File: src/rtl/seg7_scan_mux.sv
// Four-digit multiplexed 7-segment scan controller.
// Cycles through digits 0..3, each slot being a BLANK-clock blanking phase
// (all anodes off) followed by a 2^CBITS-clock dwell with one anode enabled.
// New data is staged by i_load and moved to the display register only at
// the start of a frame, so a frame never shows a mix of old and new digits.
//
// Ports:
//   i_clk     system clock, all state on rising edge
//   i_rst     asynchronous active-high reset
//   i_digits  four BCD nibbles, [3:0] is digit 0 (rightmost)
//   i_dp      decimal-point request per digit
//   i_lzb     leading-zero blanking enable
//   i_load    strobe capturing i_digits/i_dp into the staging register
//   o_ack     pulse when staged data becomes displayed data
//   o_val     BCD nibble for the downstream decoder
//   o_dec     decimal-point bit for the downstream decoder
//   o_an      active-low anode enables
//   o_digit   index of the digit currently presented
//   o_frame   pulse at the start of each frame (not after reset)
module seg7_scan_mux #(
  parameter int unsigned CBITS = 10,
  parameter int unsigned BLANK = 2
) (
  input  logic        i_clk,
  input  logic        i_rst,
  input  logic [15:0] i_digits,
  input  logic [3:0]  i_dp,
  input  logic        i_lzb,
  input  logic        i_load,
  output logic        o_ack,
  output logic [3:0]  o_val,
  output logic        o_dec,
  output logic [3:0]  o_an,
  output logic [1:0]  o_digit,
  output logic        o_frame
);

  // Counter must hold both the blanking count (up to 254) and the dwell count.
  localparam int unsigned CW = (CBITS > 8) ? CBITS : 8;
  localparam logic [CW-1:0] BLANK_LAST = CW'(BLANK - 1);
  localparam logic [CW-1:0] DWELL_LAST = CW'((64'd1 << CBITS) - 64'd1);

  typedef enum logic {
    S_BLANK = 1'b0,
    S_DWELL = 1'b1
  } state_t;

  state_t        state;
  state_t        state_nx;
  logic [CW-1:0] cnt;
  logic [CW-1:0] cnt_nx;
  logic [1:0]    dig;
  logic [1:0]    dig_nx;

  logic [15:0]   disp;
  logic [3:0]    disp_dp;
  logic [15:0]   disp_nx;
  logic [3:0]    dp_nx;
  logic [15:0]   stage;
  logic [3:0]    stage_dp;
  logic          pending;

  logic          enter_blank;
  logic          xfer;
  logic [3:0]    lead_zero;
  logic          blanked;
  logic [3:0]    an_nx;

  // Phase sequencing: blanking phase, then dwell, then next digit.
  always_comb begin
    state_nx    = state;
    cnt_nx      = cnt + CW'(1);
    dig_nx      = dig;
    enter_blank = 1'b0;
    case (state)
      S_BLANK: begin
        if (cnt == BLANK_LAST) begin
          state_nx = S_DWELL;
          cnt_nx   = '0;
        end
      end
      S_DWELL: begin
        if (cnt == DWELL_LAST) begin
          state_nx    = S_BLANK;
          cnt_nx      = '0;
          dig_nx      = dig + 2'd1;
          enter_blank = 1'b1;
        end
      end
    endcase
  end

  // Staged data lands in the display register as digit 0's blanking starts.
  always_comb begin
    xfer    = enter_blank && (dig_nx == 2'd0) && pending;
    disp_nx = xfer ? stage    : disp;
    dp_nx   = xfer ? stage_dp : disp_dp;
  end

  // lead_zero[n]: nibble n and every nibble above it are zero.
  always_comb begin
    lead_zero    = 4'b0000;
    lead_zero[3] = (disp_nx[15:12] == 4'd0);
    lead_zero[2] = lead_zero[3] && (disp_nx[11:8] == 4'd0);
    lead_zero[1] = lead_zero[2] && (disp_nx[7:4] == 4'd0);
    // Digit 0 is never blanked, so lead_zero[0] stays 0.
    blanked      = i_lzb && lead_zero[dig_nx] && !dp_nx[dig_nx];
    an_nx        = 4'b1111;
    if ((state_nx == S_DWELL) && !blanked) begin
      an_nx = ~(4'b0001 << dig_nx);
    end
  end

  // State and registered outputs; outputs track the next-state view so they
  // line up with the phase they describe.
  always_ff @(posedge i_clk or posedge i_rst) begin
    if (i_rst) begin
      state    <= S_BLANK;
      cnt      <= '0;
      dig      <= 2'd0;
      disp     <= 16'd0;
      disp_dp  <= 4'd0;
      stage    <= 16'd0;
      stage_dp <= 4'd0;
      pending  <= 1'b0;
      o_ack    <= 1'b0;
      o_val    <= 4'd0;
      o_dec    <= 1'b0;
      o_an     <= 4'b1111;
      o_digit  <= 2'd0;
      o_frame  <= 1'b0;
    end else begin
      state    <= state_nx;
      cnt      <= cnt_nx;
      dig      <= dig_nx;
      disp     <= disp_nx;
      disp_dp  <= dp_nx;
      if (i_load) begin
        stage    <= i_digits;
        stage_dp <= i_dp;
      end
      // A load on the transfer edge re-arms pending for the next frame.
      pending  <= i_load || (pending && !xfer);
      o_ack    <= xfer;
      o_val    <= disp_nx[{dig_nx, 2'b00} +: 4];
      o_dec    <= dp_nx[dig_nx];
      o_an     <= an_nx;
      o_digit  <= dig_nx;
      o_frame  <= enter_blank && (dig_nx == 2'd0);
    end
  end

endmodule

File: config.mk
export PLATFORM = asap7
export DESIGN_NAME = seg7_scan_mux
export DESIGN_NICKNAME = d
export VERILOG_FILES = /design/src/rtl/seg7_scan_mux.sv
export SDC_FILE = /design/constraint.sdc
export NUM_CORES = 1
export LEC_CHECK = 0
export CAP_MARGIN = 15
export CELL_PAD_IN_SITES_DETAIL_PLACEMENT = 0
export CELL_PAD_IN_SITES_GLOBAL_PLACEMENT = 1
export CORE_MARGIN = 2
export CORE_UTILIZATION = 25
export CORNER = BC
export CTS_CLUSTER_DIAMETER = 25
export DETAILED_ROUTE_END_ITERATION = 6
export DONT_BUFFER_PORTS = 1
export HOLD_SLACK_MARGIN = 2.0
export PLACE_DENSITY_LB_ADDON = 0.05
export RECOVER_POWER = 25
export SLEW_MARGIN = 5
export SYNTH_ARGS = -nofsm -noshare
export SYNTH_HDL_FRONTEND = slang
export SYNTH_SLANG_ARGS = --single-unit
File: constraint.sdc
# times in ps, capacitances in fF
create_clock -name i_clk -period 710 [get_ports i_clk]
set_clock_uncertainty 5 [all_clocks]
set_input_delay 71 -clock i_clk [delete_from_list [all_inputs] [get_ports i_clk]]
set_output_delay 71 -clock i_clk [all_outputs]
set_load 3 [all_outputs]
==> summary.md, run 1 <==
| Metric | Value |
|---|---|
| Vias after detailed routing | 2555 |
| Crit-path max FO | 19 |
| Most repeated cell in the gate-level netlist after synthesis | DFFASRHQNx1 |
| Peak supply drop | 848 µV |
| Total grt overflow | 0 |
| Maximum number of pins on one net before global-route repair | 66 |
| Fraction of registers with async set/reset | 100% |
| Cell total after placement | 403 |
| Drc violations | 0 |
| Min-Delay Path Class | input port to flip-flop |
| TritonCTS clock tree | done |
| Synthesis Warnings | 1 |
| Mean cell area of the mapped netlist | 0.170 µm² |
| Data arrival time at the worst-slack endpoint | 375 ps |
| Global Route Usage Sum | 3.94% |
| Run status | finished, violations left |
| Cell leakage power | 21.6 nW |
| Sequential area share after synthesis | 56.9% |
| Routability Congestion | 0.527 |
| Final Non-Filler Cells | 419 |
| Crit Path Class | flip-flop to flip-flop |
| Fin nets | 342 |
| Kind of cell adding the most delay to the critical path | simple AND/OR/NAND/NOR gates |
| Switching power total | 65.1 µW |
| Area share of the largest cell type after synthesis | 56.9% |
| Vert. Die Dim | 17.2 µm |
| Required time worst endpoint | 738 ps |
| Areal power density over the cells | 4520 mW/mm² |
| Area added between synthesis and finish | 14.6% |
| Number of top-level pins | 37 |
| Unrepaired setup endpoints after global routing | no |
| Count of buffer and inverter cells on the critical path | 2 |
| Cell chosen for the clock root | BUFx4 |
| Maximum cell stage delay along the critical path | 68 ps |
| Worst Setup Start Kind | flip-flop |
| Number of setup buffers added after CTS | 0 |
| Total clock sinks | 65 |
| Logic pwr share | 6.7% |
| Relative contribution of sequential cells to total power | 45.6% |
| Max-Cap Viols | 1 |
| Power Internal | 159 µW |
| TritonCTS buffer count | 9 |
| Sequential cell area | 24.6 µm² |
| Number of distinct library cells after synthesis | 38 |
| Sum of routed wire length over all layers | 912 µm |
| Number of antenna diodes | 0 |
| Area of the multi-input gates | 16.3 µm² |
| Insertion delay to the later sink of the worst-skew pair | 48 ps |
| PostCTS Resize Cnt | 0 |
| Final core utilization | 29.3% |
| Routed length per instance | 2.18 µm |
| Final Critical Period | 347 ps |
| Capturing element type of the critical path | flip-flop |
| Horizontal die dimension | 17.2 µm |
| Measured slew at the worst slew-check pin | 432 ps |
| Most frequently used flop master after synthesis | DFFASRHQNx1 |
| Routed wire length on M3 | 384 µm |
| DRT Pass-1 Iters | 4 |
| Initial cell density of the core | 25.6% |
| Switching portion of total power | 29.1% |
| Violations in the final reports | capacitance limit, slew limit |
| Top area cells in the synthesized netlist | DFFASRHQNx1 (57%), OA21x2 (5.2%), AOI21x1 (4.6%) |
| Maximum count of clock buffers along a single path | 2 |
| Slew headroom | -34.9% |
| Number of buffers inserted by port buffering | 0 |
| Final count of hold timing violations | 0 |
| DRC marker count from the first detailed-route iteration | 130 |
| M2 wire length | 402 µm |
| Most used cell, CP | INVx2 |
| Estimated wirelength of the detail-placed design | 658 µm |
| Number of synthesized register bits | 65 |
| Fmax | 2880 MHz |
| Cell with the largest stage delay on the worst path | DFFASRHQNx1 |
| Cts-stage hold buffer count | 0 |
| Number of max-slew violations in the final report | 66 |
| FP Rows | 48 |
| # H-tree levels | 3 |
| Global-route wire length before repair | 1.41 mm |
| Post-detailed-route via-to-cell ratio | 6.10 |
| Routed Antenna Nets | 0 |
| Number of global-route vias before repair | 2405 |
| Final clock period utilization by the worst path | 48.9% |
| Clock-pin slew reported for the worst setup and hold paths after clock tree synthesis | 17 ps |
| Number of standard cells after synthesis | 255 |
| Final Power | 224 µW |
| Number of fillers in the final layout | 795 |
| Final setup fails | 0 |
| M4 WL post-DR | 76 µm |
| Core area | 169 µm² |
| Syn Std Cell Area | 43.3 µm² |
| Clock group share of total power | 47.7% |
| Layout cell share with drive strength beyond 1 | 21.7% |
| Cell accounting for the most synthesized area | DFFASRHQNx1 |
| Floorplan die area | 295 µm² |
| Sequence of cells on the critical path | OR3x1 > INVx2 > NAND2x2 > INVx2 > AOI211x1 > OR4x2 > OR4x1 > NAND3x1 |
| Most numerous cell types in the synthesized netlist | DFFASRHQNx1 (65), INVx1 (24), NAND2x1 (22), OA21x2 (22), AND3x1 (19) |
| Setup Total Neg Slack | 0 ps |
area by class of cell:
cell class / count / area share [%]
repair buffers: 1 / 0.176
tie cells: 65 / 5.73
multi-input cells: 150 / 32.9
well taps: 96 / 5.64
inverters: 26 / 2.35
clock buffers: 12 / 3.02
clock inverters: 4 / 0.587
flip-flops and latches: 65 / 49.6
metal layers:
metal | GRT usage, % | part of all wire (%) | up-vias
M7 | 0 | 0 | -
M6 | 0 | 0 | 0
M5 | 2.27 | 5.3 | 0
M4 | 2.03 | 8.3 | 33
M3 | 6.30 | 42 | 106
M2 | 9.02 | 44 | 1483
M1 | - | - | 933
cells by family (layout without fill, tap and decap cells):
| logic type | Yosys count | in the layout | synth area share, % |
|---|---|---|---|
| AO/OA/AOI/OAI | 65 | 65 | 17.6 |
| XOR/XNOR | 8 | 8 | 2.96 |
| buffers and inverters | 39 | 43 | 5.35 |
| flip-flops | 65 | 65 | 56.9 |
| other | 1 | 65 | 0.101 |
| AND/OR/NAND/NOR | 77 | 77 | 17.1 |
power groups by stage:
stage	combinational [mW]	sequential (mW)	clock [mW]
global placement	0.0150	0.105	0
floorplan	0.0139	0.104	0
global route	0.0161	0.103	0.114
finish	0.0150	0.102	0.107
detailed placement	0.0150	0.105	0
CTS	0.0151	0.102	0.110
placed cells by master (no fill, tap or decap), types with 4 or more instances in the layout:
| cell | count |
|---|---|
| OA21x2 | 22 |
| BUFx4 | 9 |
| OR3x1 | 8 |
| AND3x1 | 19 |
| AND2x2 | 10 |
| NAND2x1 | 22 |
| XOR2x2 | 5 |
| AO32x1 | 4 |
| AO221x1 | 4 |
| OAI21x1 | 8 |
| INVx1 | 24 |
| AOI21x1 | 17 |
| TIEHIx1 | 65 |
| INVx3 | 4 |
| DFFASRHQNx1 | 65 |
flip-flops by register name (all words and copies together) (netlist names), 2 cells and up:
register and count:
cnt 10, dig 2, disp 16, disp_dp 4, o_an 4, o_val 4
stage 16, stage_dp 4
path summary, 6_finish.rpt:
check | from | end | slack [ps] | cells after the start
min reg2reg | disp[3] | disp[3] | 33 | 1
max reg2reg | dig[1] | o_an[2] | 363 | 8
min | i_digits[15] | stage[15] | 19 | 1
max | dig[1] | o_an[2] | 363 | 8
min in group asynchronous | i_rst | stage_dp[0] | 108 | 1
max in group asynchronous | i_rst | o_an[2] | 453 | 1
through the flow:
step	hold WS [ps]	instance area (µm²)	worst slack [ps]
4_1_cts	16.6	49.7	364
2_1_floorplan	30.9	46.1	426
6_report	18.8	49.7	363
5_1_grt	13.6	49.7	346
3_5_place_dp	33.7	47.9	367
3_3_place_gp	33.3	47.9	371
Note: power is estimated with default switching activity, not from simulation.
==> inputs of run 2 (changes only) <==
--- a/config.mk
+++ b/config.mk
@@ -5,6 +5,7 @@
 export SDC_FILE = /design/constraint.sdc
 export NUM_CORES = 1
 export LEC_CHECK = 0
+export ABC_AREA = 1
 export CAP_MARGIN = 15
 export CELL_PAD_IN_SITES_DETAIL_PLACEMENT = 0
 export CELL_PAD_IN_SITES_GLOBAL_PLACEMENT = 1
==> constraint.sdc (replaced) <==
# times in ps, capacitances in fF
create_clock -name i_clk -period 315 [get_ports i_clk]
set_clock_uncertainty 5 [all_clocks]
set_input_delay 31.5 -clock i_clk [delete_from_list [all_inputs] [get_ports i_clk]]
set_output_delay 31.5 -clock i_clk [all_outputs]
set_load 3 [all_outputs]
==> run 2 against run 1 <==
The flow now finishes without violations. Via count rose by 15%. Power grew 140%. Non-clock buffer count rose by 68. Wire length increased by 9.1%. Register-to-register slack worse by 340 ps. Synthesized cell count grew 16%. Utilization is 3.0 points higher. Die area rose by 4.6%. Highest routed layer unchanged.
==> summary.md, run 2 <==
| Metric | Value |
|---|---|
| Final Critical Period | 294 ps (-53.8 ps) |
| Data arrival time at the worst-slack endpoint | 320 ps (-56 ps) |
| Most numerous cell types in the synthesized netlist | DFFASRHQNx1 (65), INVx1 (53), NOR2x1 (33) |
| Number of global-route vias before repair | 2871 (+19%) |
| Peak supply drop | 1880 µV (+120%) |
| Syn Std Cell Area | 45.9 µm² (+6.0%) |
| Number of max-slew violations in the final report | 0 (-100%) |
| Cell with the largest stage delay on the worst path | DFFASRHQNx1 |
| Most frequently used flop master after synthesis | DFFASRHQNx1 |
| Maximum cell stage delay along the critical path | 53 ps (-14 ps) |
| Fraction of registers with async set/reset | 100% (unchanged) |
| Estimated wirelength of the detail-placed design | 688 µm (+4.6%) |
| M4 WL post-DR | 59 µm (-22%) |
| Cell leakage power | 26.5 nW (+22%) |
| Floorplan die area | 308 µm² (+4.6%) |
| Final Power | 533 µW (+140%) |
| Area of the multi-input gates | 18.0 µm² (+10%) |
| Final count of hold timing violations | 0 (unchanged) |
| Routed Antenna Nets | 0 (unchanged) |
| Setup Total Neg Slack | 0 ps (unchanged) |
| Routability Congestion | 0.525 (-0.36%) |
| Drc violations | 0 (unchanged) |
| Max-Cap Viols | 0 (-1) |
| M2 wire length | 459 µm (+14%) |
| Post-detailed-route via-to-cell ratio | 5.55 (-9.1%) |
| Top library cells by usage in the layout, fill and taps aside | BUFx2 (65), DFFASRHQNx1 (65), TIEHIx1 (65) |
| Vias after detailed routing | 2950 (+15%) |
| Unrepaired setup endpoints after global routing | no |
| Pre-CTS setup slack | 17.4 ps (-349 ps) |
| Number of antenna diodes | 0 (unchanged) |
| Number of buffers inserted by port buffering | 0 (unchanged) |
| DRT Pass-1 Iters | 2 (-2) |
| Clock group share of total power | 47.6% (about the same) |
| Insertion delay to the later sink of the worst-skew pair | 47 ps (about the same) |
| Worst Setup Start Kind | flip-flop |
| Mean cell area of the mapped netlist | 0.156 µm² (-8.4%) |
| FP Rows | 49 (+2.1%) |
| Switching power total | 149 µW (+130%) |
| Final clock period utilization by the worst path | 93.2% (+44 points) |
| M2 track demand over resource in global routing | 9.62% (+0.60 points) |
| Cell accounting for the most synthesized area | DFFASRHQNx1 |
| Final Instance Area | 57.8 µm² (+16%) |
| Area share of the largest cell type after synthesis | 53.7% (-3.2 points) |
| Synthesis Warnings | 1 (unchanged) |
| Cell chosen for the clock root | BUFx4 |
| # H-tree levels | 3 (unchanged) |
| TritonCTS clock tree | done |
| Kind of cell adding the most delay to the critical path | simple AND/OR/NAND/NOR gates |
| Number of fillers in the final layout | 904 (+14%) |
| Maximum count of clock buffers along a single path | 2 (unchanged) |
| Largest registers in the final layout | disp (16), stage (16), cnt (10) |
| Number of top-level pins | 37 (unchanged) |
| Number of distinct library cells after synthesis | 24 (-37%) |
| Fin nets | 453 (+32%) |
| Final setup fails | 0 (unchanged) |
| Final core utilization | 32.4% (+3.0 points) |
| Routed length per instance | 1.87 µm (-14%) |
| Maximum number of pins on one net before global-route repair | 46 (-30%) |
| Vert. Die Dim | 17.6 µm (+2.3%) |
| Most repeated cell in the gate-level netlist after synthesis | DFFASRHQNx1 |
| Number of synthesized register bits | 65 (unchanged) |
| Clock-pin slew reported for the worst setup and hold paths after clock tree synthesis | 16 ps (about the same) |
| Crit-path max FO | 14 (-5) |
| Total clock sinks | 65 (unchanged) |
| Routed wire length on M3 | 444 µm (+16%) |
| Area added between synthesis and finish | 25.8% |
| Sequence of cells on the critical path | NOR2x2 > NAND2x2 > NOR2x2 > NAND3x2 > NOR2x2 > BUFx3 > NAND3x1 > AOI21x1 > NOR2x1 > NAND2x1 > NOR3x1 > AOI21x1 > NAND2x1 |
| Switching portion of total power | 28.0% (-1.1 points) |
| Layout cell share with drive strength beyond 1 | 25.1% (+3.4 points) |
| Horizontal die dimension | 17.6 µm (+2.3%) |
| Fmax | 3410 MHz (+18%) |
| Min-Delay Path Class | input port to flip-flop |
| Global Route Usage Sum | 4.13% (+0.19 points) |
| Count of buffer and inverter cells on the critical path | 1 (-1) |
| Sequential area share after synthesis | 53.7% (-3.2 points) |
| Initial cell density of the core | 25.7% (+0.13 points) |
| Global-route wire length before repair | 1.55 mm (+10%) |
| Busiest grt layer | M2 |
| Sum of routed wire length over all layers | 995 µm (+9.1%) |
| Cell total after placement | 452 (+12%) |
| Final Non-Filler Cells | 532 (+27%) |
| Total grt overflow | 0 (unchanged) |
| Areal power density over the cells | 9220 mW/mm² (+100%) |
| PostCTS Resize Cnt | 0 (unchanged) |
| DRC marker count from the first detailed-route iteration | 74 (-43%) |
| Top area cells in the synthesized netlist | DFFASRHQNx1 (54%), NOR2x1 (6.3%), OAI21x1 (6.1%) |
| Fin worst setup slack | 21.4 ps (-341 ps) |
| Number of standard cells after synthesis | 295 (+16%) |
| Measured slew at the worst slew-check pin | 299 ps (-133 ps) |
| Slew headroom | 6.67% (+42 points) |
| Fraction of M4 tracks used by global routing | 1.77% (-0.26 points) |
| Power Internal | 384 µW (+140%) |
| Sequential cell area | 24.6 µm² (unchanged) |
| Required time worst endpoint | 341 ps (-397 ps) |
| Grt M3 use | 7.46% (+1.2 points) |
| Final Hold Slack | 13.8 ps (-5.00 ps) |
| Crit Path Class | flip-flop to flip-flop |
| Logic pwr share | 10.2% (+3.5 points) |
| Relative contribution of sequential cells to total power | 42.2% (-3.4 points) |
| Capturing element type of the critical path | flip-flop |
| TritonCTS buffer count | 9 (unchanged) |
| Run status | finished clean |
| Core area | 179 µm² (+5.5%) |
| Placement Cell Area | 51.2 µm² (+7.0%) |
| Most used cell, CP | NOR2x2 |
[run 2: cell families (layout without fill, tap and decap cells)]
| kind of cell | count (synthesis) | after routing | synth area share [%] |
|---|---|---|---|
| and+or+nand+nor | 83 | 83 | 19.5 |
| AOI/OAI and AO/OA | 76 | 76 | 17.6 |
| DFF | 65 | 65 | 53.7 |
| buffers and inverters | 64 | 139 | 7.08 |
| xor gates and xnor gates | 6 | 6 | 2.10 |
| other | 1 | 65 | 0.0952 |
[run 2: power groups by stage]
stage          Clock, mW  Sequential (mW)  Combinational (mW)
6_report           0.253            0.225              0.0543
2_1_floorplan          0            0.229              0.0302
4_1_cts            0.261            0.225              0.0545
3_3_place_gp           0            0.231              0.0290
5_1_grt            0.269            0.225              0.0582
3_5_place_dp           0            0.231              0.0291
[run 2: layout make-up]
cell class                      instances  area share (%)
Clock inverter                          1           0.126
Timing Repair Buffer                   69            8.96
Inverter                               54            4.11
Tap cell                               98            4.95
Sequential cell                        65            42.6
Tie cell                               65            4.92
Multi-Input combinational cell        165            31.1
Clock buffer                           15            3.15
[run 2: tightest hold or removal path, delay by kind of cell]
family,cells,cell delay [ps]
buffers and inverters,3,35
AO/OA/AOI/OAI,1,13
[run 2: path summary, 6_finish.rpt]
| kind | start | end | slack, ps | cells past startpoint |
|---|---|---|---|---|
| max | cnt[1] | o_an[3] | 21 | 13 |
| min reg2reg | cnt[0] | cnt[0] | 34 | 0 |
| min | i_dp[2] | stage_dp[2] | 14 | 4 |
| min in group asynchronous | i_rst | o_ack | 54 | 2 |
| max reg2reg | cnt[1] | o_an[3] | 21 | 13 |
| max in group asynchronous | i_rst | stage[7] | 144 | 3 |
[run 2: repair_timing]
action / 4_1_cts / 5_1_grt
hold buffers: 63 / 0
setup buffers: 0 / 1
endpoints found under the setup margin: 0 / 2
hold endpoints to repair: 24 / 0
[run 2: per-layer routing]
metal / vias to the layer above / part of all wire [%]
M5: 0 / 3.2
M3: 82 / 45
M2: 1711 / 46
M1: 1130 / -
M6: 0 / 0
M4: 27 / 5.9
M7: - / 0
==> inputs of run 3 (changes only) <==
--- a/config.mk
+++ b/config.mk
@@ -5,11 +5,10 @@
 export SDC_FILE = /design/constraint.sdc
 export NUM_CORES = 1
 export LEC_CHECK = 0
-export ABC_AREA = 1
 export CAP_MARGIN = 15
 export CELL_PAD_IN_SITES_DETAIL_PLACEMENT = 0
 export CELL_PAD_IN_SITES_GLOBAL_PLACEMENT = 1
-export CORE_MARGIN = 2
+export CORE_MARGIN = 1
 export CORE_UTILIZATION = 25
 export CORNER = BC
 export CTS_CLUSTER_DIAMETER = 25
==> run 3 against run 2 <==
The flow now finishes with violations (capacitance limit, slew limit). Hold slack worse by 8.7 ps. First-iteration DRC count shrank 35%. Utilization barely moved. Largest power group unchanged.
==> summary.md, run 3 (synthesis results as in run 1) <==
| Metric | Value |
|---|---|
| Run status | finished, violations left |
| Violations in the final reports | capacitance limit, slew limit |
| Maximum number of pins on one net before global-route repair | 52 (+13%) |
| Data arrival time at the worst-slack endpoint | 320 ps (about the same) |
| Crit-path max FO | 10 (-4) |
| Cell leakage power | 26.0 nW (-1.7%) |
| Areal power density over the cells | 9740 mW/mm² (+5.7%) |
| Cell with the largest stage delay on the worst path | DFFASRHQNx1 |
| # H-tree levels | 3 (unchanged) |
| Cts-stage hold buffer count | 48 (-24%) |
| DRC marker count from the first detailed-route iteration | 48 (-35%) |
| Reg-to-reg critical path startpoint | cnt[5] |
| Estimated wirelength of the detail-placed design | 648 µm (-5.8%) |
| Placement Cell Area | 49.0 µm² (-4.4%) |
| Drc violations | 0 (unchanged) |
| TritonCTS buffer count | 9 (unchanged) |
| Capturing point of the worst reg2reg path | o_an[3] |
| Final clock period utilization by the worst path | 92.9% (-0.31 points) |
| Insertion delay to the later sink of the worst-skew pair | 46 ps (about the same) |
| TritonCTS clock tree | done |
| Number of max-slew violations in the final report | 52 (+52) |
| Slew headroom | -4.40% (-11 points) |
| Post-detailed-route via-to-cell ratio | 5.90 (+6.4%) |
| Unrepaired setup endpoints after global routing | no |
| Vias after detailed routing | 2884 (-2.2%) |
| Start point of the worst min-delay path | i_dp[0] |
| Crit Path Class | flip-flop to flip-flop |
| Top library cells by usage in the layout, fill and taps aside | DFFASRHQNx1 (65), TIEHIx1 (65), BUFx2 (61) |
| Routed Antenna Nets | 0 (unchanged) |
| Fin worst setup slack | 22.4 ps (+0.992 ps) |
| Beginning of the critical path | cnt[5] |
| Sequence of cells on the critical path | OR4x2 > OR3x1 > BUFx3 > OR3x1 > AO22x1 > OA33x2 > OR4x1 > NAND3x1 |
| Number of setup buffers added after CTS | 0 (unchanged) |
| Fin nets | 412 (-9.1%) |
| Global-route wire length before repair | 1.46 mm (-5.7%) |
| Pre-CTS setup slack | 25.1 ps (+7.74 ps) |
| Sum of routed wire length over all layers | 930 µm (-6.5%) |
| Number of global-route vias before repair | 2689 (-6.3%) |
| DRT Pass-1 Iters | 3 (+1) |
| Worst Setup Start Kind | flip-flop |
| Setup Total Neg Slack | 0 ps (unchanged) |
| Maximum count of clock buffers along a single path | 2 (unchanged) |
| Total clock sinks | 65 (unchanged) |
| Vert. Die Dim | 15.2 µm (-14%) |
| FP Rows | 48 (-2.0%) |
| Number of top-level pins | 37 (unchanged) |
| Largest registers in the final layout | disp (16), stage (16), cnt (10) |
| Final setup fails | 0 (unchanged) |
| Routability Congestion | 0.519 (-1.1%) |
| Initial cell density of the core | 25.5% (-0.23 points) |
| Clock-pin slew reported for the worst setup and hold paths after clock tree synthesis | 16 ps (about the same) |
| Number of cells on the worst reg-to-reg path | 8 (-5) |
| Measured slew at the worst slew-check pin | 334 ps (+35.4 ps) |
| Peak supply drop | 2440 µV (+30%) |
| Capturing element type of the critical path | flip-flop |
| Number of cells traversed by the worst hold path | 3 (-1) |
| Total grt overflow | 0 (unchanged) |
| Final count of hold timing violations | 0 (unchanged) |
| Max-Cap Viols | 1 (+1) |
| Layout cell share with drive strength beyond 1 | 35.6% (+11 points) |
| Register-to-register setup slack | 22 ps (about the same) |
| Number of antenna diodes | 0 (unchanged) |
| Fmax | 3420 MHz (+0.34%) |
| Final Critical Period | 293 ps (-0.992 ps) |
| Destination of the worst hold path | stage_dp[0] |
| Core area | 170 µm² (-4.8%) |
| Global Route Usage Sum | 5.27% (+1.1 points) |
| Final Instance Area | 55.1 µm² (-4.7%) |
| PostCTS Resize Cnt | 0 (unchanged) |
| Most used cell, CP | OR3x1 |
| Number of buffers inserted by port buffering | 0 (unchanged) |
| Floorplan die area | 230 µm² (-25%) |
| Area added between synthesis and finish | 27.1% |
| Maximum cell stage delay along the critical path | 52 ps (-2 ps) |
| Min-Delay Path Class | input port to flip-flop |
| Cell chosen for the clock root | BUFx4 |
| Required time worst endpoint | 343 ps (about the same) |
| Routed length per instance | 1.90 µm (+1.7%) |
| Horizontal die dimension | 15.2 µm (-14%) |
## run 3: changes by cell type in the layout (fill, tap and decap cells not counted), sizes merged, moves of 4 or more
cell and delta:
OR3 +8, AND3 +18, AOI21 +8, AO21 -30, INV -28, AOI22 -6, OA21 +17, AO221 +4
OR4 +5, OAI21 -16, NOR2 -36, NAND3 -10, AND2 +7, AO32 +4
## run 3: final cells by class
cell class,count,area (µm²)
Sequential cell,65,24.6
Tie cell,65,2.84
Multi-Input combinational cell,150,16.3
Clock inverter,1,0.0729
Inverter,26,1.17
Fill cell,842,115
Timing Repair Buffer,71,5.42
Clock buffer,15,1.78
Tap cell,96,2.80
## run 3: worst max path at each step
stage | end | slack (ps) | cells after the start
2_1_floorplan | o_an[2] | 31 | 9
5_1_grt | o_an[3] | 13 | 8
3_5_place_dp | o_an[3] | 25 | 8
3_3_place_gp | o_an[3] | 27 | 8
6_report | o_an[3] | 22 | 8
4_1_cts | o_an[3] | 22 | 8
## run 3: layer usage
| metal | part of all wire, % | track usage, % | routed length, µm |
|---|---|---|---|
| M6 | 0 | 0 | 0 |
| M3 | 45 | 9.44 | 423 |
| M4 | 5.1 | 2.02 | 47 |
| M2 | 46 | 12.3 | 427 |
| M7 | 0 | 0 | 0 |
| M5 | 3.3 | 2.32 | 31 |
## run 3: critical path: cells and delay by family (launching register included)
| kind | cells | cell delay [ps] |
|---|---|---|
| AND/OR/NAND/NOR | 5 | 152 |
| flip-flops | 1 | 52 |
| AO/OA/AOI/OAI | 2 | 44 |
| buffers and inverters | 1 | 23 |
## run 3: power by group
| part | total (mW) | internal (mW) | switching, mW |
|---|---|---|---|
| combinational | 0.0541 | 0.0267 | 0.0274 |
| sequential | 0.230 | 0.223 | 0.00720 |
| clock | 0.252 | 0.138 | 0.114 |
## run 3: metrics by stage
step           utilization (%)  hold slack (ps)  cells  total power, mW
2_1_floorplan                -             30.9    319            0.266
3_3_place_gp              28.8             31.0    415            0.270
3_5_place_dp              28.8             31.1    415            0.270
4_1_cts                   32.0             2.04    479            0.540
5_1_grt                   32.4             2.21    489            0.557
6_report                  32.4             5.10    489            0.536
